[src/rtl/fetch_unit.sv]
// fetch_unit: instruction-fetch stage between the program counter and decode.
// Reads 1- or 2-byte instructions at the counter's current value over a
// req/ack memory port, hands them to decode over valid/ready, and steers the
// counter through its load/load_val inputs (hold, advance or jump).
//
// Ports:
//   clk, reset              clock, synchronous active-high reset
//   pc                      current counter value (fetch address)
//   pc_load, pc_load_val    counter control: load=0 lets the counter increment
//   mem_req, mem_addr       memory read request, address (always pc)
//   mem_ack, mem_rdata      read data valid this cycle, read data
//   zero_flag               ALU zero flag, looked at when JZ is handed off
//   ir, imm, ir_valid       instruction byte, immediate byte, valid to decode
//   ir_ready                decode accepts this cycle
//   halted                  HLT issued; sticky until reset
//
// state      | meaning
// -----------+-------------------------------------------------------------
// FETCH      | request opcode byte at pc; advance pc on ack
// FETCH_IMM  | request immediate byte of JMP/JZ at pc; advance pc on ack
// ISSUE      | present ir/imm to decode; jump or hold pc on handshake
// HALT       | HLT retired; pc frozen, no requests until reset

module fetch_unit #(
  parameter logic [3:0] JMP_OP = 4'hF,
  parameter logic [3:0] JZ_OP  = 4'hE,
  parameter logic [3:0] HLT_OP = 4'h0
) (
  input  logic       clk,
  input  logic       reset,
  input  logic [7:0] pc,
  output logic       pc_load,
  output logic [7:0] pc_load_val,
  output logic       mem_req,
  output logic [7:0] mem_addr,
  input  logic       mem_ack,
  input  logic [7:0] mem_rdata,
  input  logic       zero_flag,
  output logic [7:0] ir,
  output logic [7:0] imm,
  output logic       ir_valid,
  input  logic       ir_ready,
  output logic       halted
);

  typedef enum logic [1:0] {
    S_FETCH     = 2'd0,
    S_FETCH_IMM = 2'd1,
    S_ISSUE     = 2'd2,
    S_HALT      = 2'd3
  } state_t;

  state_t     state_q, state_d;
  logic [7:0] ir_q, ir_d;
  logic [7:0] imm_q, imm_d;

  logic [3:0] rdata_op;
  logic [3:0] ir_op;
  logic       rdata_two_byte;
  logic       take_jump;
  logic       is_halt;

  assign rdata_op       = mem_rdata[7:4];
  assign ir_op          = ir_q[7:4];
  assign rdata_two_byte = (rdata_op == JMP_OP) || (rdata_op == JZ_OP);
  assign take_jump      = (ir_op == JMP_OP) || ((ir_op == JZ_OP) && zero_flag);
  // Only HLT with a zero operand halts; other operands fall through as no-ops.
  assign is_halt        = (ir_op == HLT_OP) && (ir_q[3:0] == 4'h0);

  // State register
  always_ff @(posedge clk) begin
    if (reset) begin
      state_q <= S_FETCH;
      ir_q    <= 8'h00;
      imm_q   <= 8'h00;
    end else begin
      state_q <= state_d;
      ir_q    <= ir_d;
      imm_q   <= imm_d;
    end
  end

  // Next-state and datapath capture
  always_comb begin
    state_d = state_q;
    ir_d    = ir_q;
    imm_d   = imm_q;
    case (state_q)
      S_FETCH: begin
        if (mem_ack) begin
          ir_d    = mem_rdata;
          imm_d   = 8'h00;
          state_d = rdata_two_byte ? S_FETCH_IMM : S_ISSUE;
        end
      end
      S_FETCH_IMM: begin
        if (mem_ack) begin
          imm_d   = mem_rdata;
          state_d = S_ISSUE;
        end
      end
      S_ISSUE: begin
        if (ir_ready) begin
          state_d = is_halt ? S_HALT : S_FETCH;
        end
      end
      S_HALT: state_d = S_HALT;
      default: state_d = S_FETCH;
    endcase
  end

  // Outputs; pc hold is the default everywhere
  always_comb begin
    pc_load     = 1'b1;
    pc_load_val = pc;
    mem_req     = 1'b0;
    ir_valid    = 1'b0;
    halted      = 1'b0;
    case (state_q)
      S_FETCH, S_FETCH_IMM: begin
        mem_req = 1'b1;
        if (mem_ack) begin
          pc_load = 1'b0;
        end
      end
      S_ISSUE: begin
        ir_valid = 1'b1;
        if (ir_ready && take_jump) begin
          pc_load_val = imm_q;
        end
      end
      S_HALT: halted = 1'b1;
      default: ;
    endcase
    // Reset forces the counter to 0 so the first FETCH after reset reads 0.
    if (reset) begin
      mem_req     = 1'b0;
      pc_load     = 1'b1;
      pc_load_val = 8'h00;
    end
  end

  assign mem_addr = pc;
  assign ir       = ir_q;
  assign imm      = imm_q;

endmodule

[config.mk]
export PLATFORM = ihp-sg13g2
export DESIGN_NAME = fetch_unit
export DESIGN_NICKNAME = d
export VERILOG_FILES = /design/src/rtl/fetch_unit.sv
export SDC_FILE = /design/constraint.sdc
export NUM_CORES = 1
export LEC_CHECK = 0
export BUFFER_PORTS_ARGS = -buffer_cell sg13g2_buf_2
export CORE_MARGIN = 20
export CORE_UTILIZATION = 42
export CTS_CLUSTER_SIZE = 6
export DETAILED_ROUTE_END_ITERATION = 10
export PLACE_DENSITY = 0.72
export SLEW_MARGIN = 10
export SYNTH_ARGS = -nofsm -noshare
export SYNTH_HDL_FRONTEND = slang
export SYNTH_SLANG_ARGS = --single-unit
[constraint.sdc]
create_clock -name clk -period 0.9 [get_ports clk]
set_input_delay 0.18 -clock clk [delete_from_list [all_inputs] [get_ports clk]]
set_output_delay 0.18 -clock clk [all_outputs]
set_load 0.05 [all_outputs]
# ---- After elaboration in Yosys (flattened, before gate mapping)
# Index checks and enable logic that the tools add are counted.
dict set report word_totals {
  regBits 18
  in_bits 21
  output_inout_bits 36
  elab_cells 45
}
dict set report op_classes {
  eq_ne 10
  muxes 19
  n_reduce_logical 13
}
# cell count
set ops {}
lappend ops {{$mux W8} 5}
lappend ops {{$eq A4 B4 Y1 const B} 4}
lappend ops {{$pmux W8 S2} 1}
lappend ops {{$mux W2} 5}
lappend ops {{$logic_not A4 Y1} 2}
lappend ops {{$pmux W2 S4} 1}
lappend ops {{$mux W1} 7}
lappend ops {{$ne A2 B2 Y1 const B} 3}
lappend ops {{$reduce_and A3 Y1} 2}
lappend ops {{$eq A2 B2 Y1 const B} 2}
lappend ops {{$logic_and A1 B1 Y1} 3}
lappend ops {{$eq A2 B1 Y1 const B} 1}
lappend ops {{$logic_not A2 Y1} 1}
lappend ops {{$logic_or A1 B1 Y1} 2}
lappend ops {{$reduce_and A2 Y1} 1}
lappend ops {{$reduce_bool A2 Y1} 1}
lappend ops {{$reduce_or A2 Y1} 1}

# ---- Logic depth before layout (Yosys ltp)
# Gate-level depths: netlist of the first run.
dict set report depth {
  depth_word 7
  depth_mapped 5
  ltp_nobuf 4
}

# ---- Least setup slack after synthesis of the first run
# OpenSTA, ideal clock, no wires.
dict set report synth_timing {
  path_kind {register -> output}
  start {reg ir_q[6] (netlist: ir[6])}
  end {out pc_load_val[0]}
  arrival_ps 1293
  required_time_ps 720
  setup_slack_ps -573
  path_stages_with_launch 6
  path_buffers 1
  path_cell_list {dfrbpq_1 nand4_1 nor4_2 buf_8 nand2_1 a21oi_1}
}
dict set report synth_via {
  elab_chain_cells 7
  word_cells_on_any_way 8
  cone_classes {eq/ne: 2; mux: 3; reduce/logical: 3}
}
# item line_no
set synth_lines {}
lappend synth_lines {{from (decl)} 54} ;# logic [7:0] ir_q, ir_d;
lappend synth_lines {{from (signal assigned)} 78} ;# ir_q <= ir_d;
lappend synth_lines {{$eq A4 B4 Y1} 66} ;# assign take_jump = (ir_op == JMP_OP) || ((ir_op == JZ_OP) && zero_flag);
lappend synth_lines {{$logic_and A1 B1 Y1} 66}
lappend synth_lines {{$logic_or A1 B1 Y1 *} 66}
lappend synth_lines {{$logic_and A1 B1 Y1 *} 128} ;# if (ir_ready && take_jump) begin
lappend synth_lines {{$mux W8 *} 128}
lappend synth_lines {{$mux W8 *} 119} ;# case (state_q)
lappend synth_lines {{$mux W8 *} 136} ;# if (reset) begin
lappend synth_lines {{to (decl)} 33} ;# output logic [7:0] pc_load_val,
# Every way passes the cells marked *; elsewhere a longest branch is shown, timed or not.

# ---- Final worst setup path of the first run
dict set report layout_timing {
  start {reg ir_q[6] (netlist: ir[6])}
  end {out pc_load_val[6]}
}
# The elaborated chain is that of the path after synthesis.

==> impl_metrics.ini, run 1 <==
[run_status]
violations = setup timing
outcome = complete, but fails checks

[timing]
skew_ps = 6.74
fin_setup_tns_ps = -3630
fmax_ghz = 0.758
rsz0062_at_grt = true
final-hold-violation-count = 0
worst_pin_slew_ps = 196
drv_fanout = 0
whs_ps = 162
finalCritPeriodShare_pct = 147
slew-limit-headroom_pct = 92.2
fin_ws_ps = -419
period_needed_ps = 1320
drv_slew = 0
finalSetupViolCount = 19

[final_layout]
seqCellArea_um2 = 893
n_fill_cell = 170
diodes = 0
layout_commonest_cell = buf_2
stdcell_count = 222
drive_gt1_share_pct = 55.0
design_area_um2 = 3150
final_cell_mix = buf_2 (53), buf_8 (20), tiehi (18)
area_growth_pct = 69.0
nNetsFinal = 242
utilization_pct = 78.6
multi_input_area_um2 = 998

[floorplanning]
io-pin-count = 57
dieArea_um2 = 11400
start_util_pct = 46.5
die_x_um = 107
num_rows = 16
tapcell.inserted = 0
coreArea_um2 = 4010
fp.dieH_um = 107

[global_routing]
gr-total-overflow = 0
grt_pass1_wl_um = 8040
grt_pass1_vias = 1188
antenna_found_initial = 0
grt_use_total_pct = 6.66
grt_max_degree = 9

[clocking]
clk_latency_ps = 190
cts_tree = done
ctsHoldBuffers = 0
cts_max_level = 2
clock_path_buffers = 2
ctsRootBufferMaster = buf_2
cts_buffers = 5
clk_pin_slew_ps = 60
cts_sinks = 18

[min_path]
worstHoldStart = mem_rdata[4]
hold_path.class = primary input to register

[worst_setup_path]
reg2reg_to = ir[3]
worstPathArrival_ps = 1140
critical_path.endpoint = pc_load_val[6]
cp-start-kind = register
setup.worst_path.end_class = output pin
crit_type = register to output pin
path_max_fanout = 8
reg2regPathDepth = 6
rr_startpoint = state_q[1]
worstPathRequired_ps = 720
r2r_slack_ps = -30
crit_path_start = ir[6]

[power]
ir_drop_v = 0.00594
p_switching_mw = 0.498
power_frac_seq_pct = 57.9
switching_share_pct = 25.3
comb_power_share_pct = 26.0
p_int_mw = 1.47
leakage_nw = 82.0
clkPwrFrac_pct = 16.1
p_total_mw = 1.97
power.density_nw_per_um2 = 625

[logic_synthesis]
synth_area_um2 = 1860
netlist_instances = 130
ys_seq_area_share_pct = 47.3
ys_ff_latch = 18
avgSynthCellArea_um2 = 14.3
yosys_warnings = 1
ys_types = 19

[routing]
wl_metal3_um = 2110
viasPerCell = 5.25
post_drt_wl_per_cell_um = 24.7
antenna_left = 0
drt_iter0_drc = 28
routed_wl_um = 5480
vias = 1166
metal4_length_um = 207
drt-metal2-wl_um = 3170
firstDrtPassIters = 4
drc = 0

[placed_design]
gp_congestion = 0.544
place_area_um2 = 2620
hpwl_um = 4280
place.port_buffers = 56
preCtsSetupSlack_ps = -283
dp.cells = 208

[run]
drv_cap = 0
state kept, by name, summed over array words and instances, names as in the netlist:
name     flops
imm          8
ir           8
state_q      2
worst max-delay path, stage by stage (launching register included):
cell and delay (ps):
dfrbpq_2 200, nand4_1 140, nor4_2 180, buf_4 180, nand2b_1 90, a21oi_2 70
buf_8 100
Yosys cell counts:
cell type | n | share of area, %
nor2_2 | 1 | 0.58
inv_1 | 2 | 0.58
nand2b_1 | 9 | 4.4
nand4_1 | 2 | 1.2
nor2_1 | 4 | 1.6
nand3_1 | 9 | 4.4
a21oi_1 | 26 | 13
and2_1 | 1 | 0.49
a221oi_1 | 2 | 1.6
buf_1 | 16 | 6.2
nor4_2 | 1 | 1.2
dfrbpq_1 | 18 | 47
or2_1 | 1 | 0.49
nand2_1 | 25 | 9.7
mux2_1 | 1 | 0.97
nor4_1 | 2 | 1.2
tiehi | 1 | 0.39
buf_8 | 1 | 1.3
o21ai_1 | 8 | 3.9
routing by layer:
| layer | part of all wire [%] | GRT usage, % | vias up |
|---|---|---|---|
| Metal5 | 0 | 0 | - |
| Metal3 | 38 | 9.14 | 37 |
| Metal2 | 58 | 18.8 | 512 |
| Metal4 | 3.8 | 0 | 0 |
| Metal1 | - | - | 617 |
worst min path at each step:
stage	end	slack (ps)	cells after the start
3_3_place_gp	imm[4]	300	2
6_report	ir[4]	160	3
2_1_floorplan	ir[0]	290	2
5_1_grt	ir[4]	150	3
4_1_cts	ir[2]	160	3
3_5_place_dp	imm[1]	300	2
power by group through the flow:
stage                     registers, mW  logic, mW  clock network [mW]
final                              1.14      0.513               0.316
after detailed placement           1.15      0.385                   0
after floorplan                    1.20      0.196                   0
after CTS                          1.14      0.476               0.322
after global placement             1.15      0.378                   0
after global routing               1.14      0.541               0.350
cell type report:
type / count / area share, %
clock buffers: 6 / 1.67
clock inverters: 2 / 0.346
inverters: 2 / 0.403
multi-input cells: 92 / 31.7
flip-flops and latches: 18 / 28.3
tie cells: 18 / 4.15
repair buffers: 84 / 33.4
logic make-up after synthesis:
logic type             count (synthesis)  synth area share [%]
AO/OA/AOI/OAI                         36                  18.1
buffers and inverters                 19                  8.08
flip-flops                            18                  47.3
multiplexers                           1                 0.974
other                                  1                 0.389
AND/OR/NAND/NOR                       55                  25.1
repair_timing:
item,in CTS,in global routing
resized for setup,46,21
pin swaps,9,7
hold endpoints to repair,0,0
setup endpoints to repair,28,29
setup buffers,6,1
(Power assumes the default switching activity.)
==> run 2: changes to the inputs <==
--- a/config.mk
+++ b/config.mk
@@ -5,12 +5,15 @@
 export SDC_FILE = /design/constraint.sdc
 export NUM_CORES = 1
 export LEC_CHECK = 0
+export ABC_AREA = 1
 export BUFFER_PORTS_ARGS = -buffer_cell sg13g2_buf_2
+export CAP_MARGIN = 20
 export CORE_MARGIN = 20
-export CORE_UTILIZATION = 42
+export CORE_UTILIZATION = 43
 export CTS_CLUSTER_SIZE = 6
 export DETAILED_ROUTE_END_ITERATION = 10
-export PLACE_DENSITY = 0.72
+export PLACE_DENSITY = 0.73
+export SETUP_SLACK_MARGIN = 0.15
 export SLEW_MARGIN = 10
 export SYNTH_ARGS = -nofsm -noshare
 export SYNTH_HDL_FRONTEND = slang
==> impl_metrics.ini, run 2 <==
[placed_design]
place.port_buffers = 56
gp_congestion = 0.587
hpwl_um = 4130
place_area_um2 = 2720

[clocking]
clk_pin_slew_ps = 60
cts_max_level = 2
clk_latency_ps = 210
cts_buffers = 5
ctsHoldBuffers = 0
clock_path_buffers = 2
cts_tree = done
ctsRootBufferMaster = buf_2
cts_sinks = 18

[logic_synthesis]
avgSynthCellArea_um2 = 13.9
synth.area.top_cells = dfrbpq_1 (46%), a21oi_1 (8.0%), o21ai_1 (8.0%)
ys_top_cells_by_count = inv_1 (19), dfrbpq_1 (18), a21oi_1 (17), o21ai_1 (17), nor2_1 (16)
synth_area_um2 = 1930
yosysMostFrequentCell = inv_1
ys_ff_latch = 18
synth_top_area_cell = dfrbpq_1
yosys_warnings = 1
netlist_instances = 139
synth_ff_type = dfrbpq_1
ys_types = 20
ys_seq_area_share_pct = 45.7
synth_top_area_share_pct = 45.7

[worst_setup_path]
setup.worst_path.end_class = output pin
cp-start-kind = register
cp_num_buf_inv = 2
cp_top_family = simple AND/OR/NAND/NOR gates
worst_path_max_delay_cell = dfrbpq_2
worstPathRequired_ps = 720
path_max_fanout = 7
r2r_slack_ps = -80
max_stage_delay_ps = 200
crit_type = register to output pin
worstPathArrival_ps = 1090
worstPathCellList = nand2_2 -> nor2_2 -> nand3_1 -> buf_4 -> o21ai_1 -> a21oi_2 -> buf_8

[routing]
antenna_left = 0
routed_wl_um = 6120
drt_iter0_drc = 79
post_drt_wl_per_cell_um = 24.7
drc = 0
vias = 1309
viasPerCell = 5.28
firstDrtPassIters = 4

[final_layout]
drive_gt1_share_pct = 55.2
layout_commonest_cell = buf_2
diodes = 0
utilization_pct = 83.2
design_area_um2 = 3570
n_fill_cell = 157
final_cell_mix = buf_2 (45), buf_8 (35), inv_1 (20)
nNetsFinal = 269
area_growth_pct = 84.7

[floorplanning]
num_rows = 17
fp.dieH_um = 107
io-pin-count = 57
coreArea_um2 = 4290
dieArea_um2 = 11500
tapcell.inserted = 0
die_x_um = 107
start_util_pct = 45.0

[run]
drv_cap = 0

[timing]
worst_pin_slew_ps = 172
finalSetupViolCount = 27
fin_ws_ps = -375
skew_ps = 11.1
period_needed_ps = 1270
fmax_ghz = 0.785
final-hold-violation-count = 0
slew-limit-headroom_pct = 93.1
drv_fanout = 0
finalCritPeriodShare_pct = 142
drv_slew = 0
rsz0062_at_grt = true

[global_routing]
grt_pass1_vias = 1282
antenna_found_initial = 0
grt_max_degree = 9
grt_use_total_pct = 6.94
grt_pass1_wl_um = 8320
gr-total-overflow = 0

[power]
ir_drop_v = 0.00773
p_total_mw = 2.34
leakage_nw = 90.0
power.density_nw_per_um2 = 658

[min_path]
hold_path.class = primary input to register

[run_status]
violations = setup timing
outcome = complete, but fails checks
-- run 2: changes by cell type in the layout (fill, tap and decap cells not counted), sizes merged, moves of 2 or more --
cell / before / now
a21oi: 26 / 19
a221oi: 2 / 0
a22oi: 0 / 8
buf: 90 / 104
inv: 4 / 24
nand2: 25 / 14
nand2b: 9 / 1
nand3: 9 / 2
nand4: 2 / 0
nor2: 5 / 19
nor2b: 0 / 2
nor4: 3 / 0
o21ai: 8 / 17
-- run 2: timing repair --
item                                    4_1_cts  5_1_grt
pin swaps                                     9       12
endpoints found under the setup margin       39       46
resized for setup                            60       48
setup buffers                                11        7
-- run 2: power breakdown --
part           switching, mW  total [mW]  internal (mW)
registers             0.0316        1.19           1.16
clock network          0.200       0.317          0.117
logic                  0.429       0.838          0.409
total                  0.660        2.34           1.68
-- run 2: logic make-up after synthesis --
family / synth area share [%]
DFF: 45.7
buffers and inverters: 15.7
AOI/OAI and AO/OA: 22.0
and+or+nand+nor: 16.3
other: 0.376
-- run 2: worst register-to-register path, delay by kind of cell, from the launching register on --
kind	cells	stage delay, ps
and+or+nand+nor	5	360
buffers and inverters	4	240
DFF	1	210
AOI/OAI and AO/OA	1	60
-- run 2: layer usage --
layer	wire length (um)	track usage, %	vias to the layer above
Metal4	197	0	0
Metal3	2420	10.4	49
Metal1	-	-	652
Metal5	0	0	-
Metal2	3500	18.4	608
-- run 2: area by class of cell --
cell class                 count  area [um^2]  share of cell area, %
clock buffer                   5         45.4                   1.27
clock inverter                 2         10.9                  0.305
inverter                      22          138                   3.87
multi-input combinational     84          875                   24.5
sequential                    18          905                   25.4
tie                           18          131                   3.66
timing repair buffer          99         1460                   41.0
-- run 2: stage by stage --
stage / worst slack (ps) / TNS [ps] / instances / hold WS (ps)
2_1_floorplan: -290 / -2350 / 156 / 286
5_1_grt: -458 / -5500 / 248 / 136
6_report: -375 / -3550 / 248 / 154
3_3_place_gp: -141 / -1090 / 223 / 321
4_1_cts: -340 / -2790 / 241 / 158
3_5_place_dp: -192 / -1440 / 223 / 325
-- run 2: path summary, 6_finish.rpt --
kind,from,to,cells past startpoint
max reg2reg,state_q[1],state_q[1],10
min reg2reg,imm[2],imm[2],2
min,mem_rdata[6],ir[6],3
max,ir[5],pc_load_val[7],7
==> run 3: changes to the inputs <==
--- a/config.mk
+++ b/config.mk
@@ -8,7 +8,7 @@
 export ABC_AREA = 1
 export BUFFER_PORTS_ARGS = -buffer_cell sg13g2_buf_2
 export CAP_MARGIN = 20
-export CORE_MARGIN = 20
+export CORE_MARGIN = 25
 export CORE_UTILIZATION = 43
 export CTS_CLUSTER_SIZE = 6
 export DETAILED_ROUTE_END_ITERATION = 10
==> impl_metrics.ini, run 3 (synthesized netlist as in run 2, its figures left out) <==
[power]
ir_drop_v = 0.00479
power.density_nw_per_um2 = 653
p_total_mw = 2.41
leakage_nw = 89.8

[clocking]
cts_tree = done
cts_max_level = 2
cts_sinks = 18
clk_latency_ps = 200
ctsHoldBuffers = 0
cts_buffers = 5
clk_pin_slew_ps = 60
clock_path_buffers = 2
ctsRootBufferMaster = buf_2

[routing]
viasPerCell = 5.68
drt-metal2-wl_um = 3910
vias = 1403
routed_wl_um = 7220
drc = 0
firstDrtPassIters = 4
antenna_left = 0
wl_metal3_um = 2650
metal4_length_um = 660
drt_iter0_drc = 196
post_drt_wl_per_cell_um = 29.2

[worst_setup_path]
worstPathArrival_ps = 1070
worst-path-stages = 7
worstPathRequired_ps = 720
reg2regPathDepth = 9
setup.worst_path.end_class = output pin
cp-start-kind = register
cp_top_family = simple AND/OR/NAND/NOR gates
max_stage_delay_ps = 220
cp_num_buf_inv = 2
crit_type = register to output pin
worstPathCellList = nand2_2 -> nor2_2 -> nand3_1 -> buf_4 -> o21ai_1 -> a21oi_2 -> buf_8
worst_path_max_delay_cell = dfrbpq_2
path_max_fanout = 6

[run_status]
outcome = complete, but fails checks
violations = setup timing

[timing]
worst_pin_slew_ps = 171
fmax_ghz = 0.801
period_needed_ps = 1250
final-hold-violation-count = 0
rsz0062_at_grt = true
finalCritPeriodShare_pct = 139
skew_ps = 8.70
slew-limit-headroom_pct = 93.2
drv_fanout = 0
whs_ps = 164
drv_slew = 0
fin_setup_tns_ps = -5130
fin_ws_ps = -348
finalSetupViolCount = 30

[min_path]
min_path_cells = 3
hold_path.class = primary input to register

[floorplanning]
start_util_pct = 45.4
die_x_um = 117
dieArea_um2 = 13700
tapcell.inserted = 0
fp.dieH_um = 117
num_rows = 17
io-pin-count = 57
coreArea_um2 = 4260

[final_layout]
n_fill_cell = 121
drive_gt1_share_pct = 57.5
final_cell_mix = buf_2 (40), buf_8 (39), inv_1 (20)
stdcell_count = 247
utilization_pct = 86.8
diodes = 0
area_growth_pct = 91.4
nNetsFinal = 268
design_area_um2 = 3700
layout_commonest_cell = buf_2

[placed_design]
place_area_um2 = 2760
hpwl_um = 4740
preCtsSetupSlack_ps = -187
place.port_buffers = 56
gp_congestion = 0.564
dp.cells = 225

[global_routing]
grt.busiest_layer = Metal2
use_metal3_pct = 8.68
use_metal2_pct = 17.8
gr-total-overflow = 0
use_metal4_pct = 0.474
grt_pass1_wl_um = 9360
antenna_found_initial = 0
grt_pass1_vias = 1267
grt_use_total_pct = 6.45
grt_max_degree = 9

[run]
drv_cap = 0
==> run 3: changes by cell type in the layout (fill, tap and decap cells not counted), moves of 2 or more <==
cell	before	now
buf_16	2	4
buf_2	45	40
buf_8	35	39
dfrbpq_1	5	2
dfrbpq_2	13	16
nand2_1	7	4
nand2_2	7	10
==> run 3: power breakdown <==
group | internal, mW | total, mW | switching (mW)
logic | 0.445 | 0.900 | 0.455
clock network | 0.118 | 0.317 | 0.200
registers | 1.16 | 1.20 | 0.0368
total | 1.72 | 2.41 | 0.691
==> run 3: path summary, 6_finish.rpt <==
check / start / endpoint / slack, ps
max reg2reg: state_q[1] / ir[6] / -170
max: ir[5] / pc_load_val[2] / -350
min: mem_rdata[4] / ir[4] / 160
min reg2reg: imm[6] / imm[6] / 360
==> run 3: cell type report <==
| class | count | area, um^2 | share of cell area (%) |
|---|---|---|---|
| tie cells | 18 | 131 | 3.53 |
| clock buffers | 5 | 45.4 | 1.23 |
| flip-flops and latches | 18 | 911 | 24.6 |
| clock inverters | 2 | 10.9 | 0.295 |
| inverters | 22 | 138 | 3.73 |
| multi-input cells | 84 | 882 | 23.9 |
| repair buffers | 98 | 1580 | 42.7 |
==> run 3: what timing repair did <==
action,4_1_cts,5_1_grt
setup endpoints to repair,45,46
resized for setup,66,51
setup buffers,7,8
pin swaps,12,11
==> run 3: worst register-to-register path: cells and delay by family (launching register included) <==
| kind | cells | stage delay, ps |
|---|---|---|
| flops | 1 | 210 |
| simple gates | 2 | 180 |
| buf+inv | 5 | 390 |
| compound gates | 2 | 180 |
==> run 3: metal layers <==
| layer | vias to the layer above | part of all wire (%) |
|---|---|---|
| Metal1 | 653 | - |
| Metal3 | 84 | 37 |
| Metal5 | - | 0 |
| Metal4 | 0 | 9.1 |
| Metal2 | 666 | 54 |
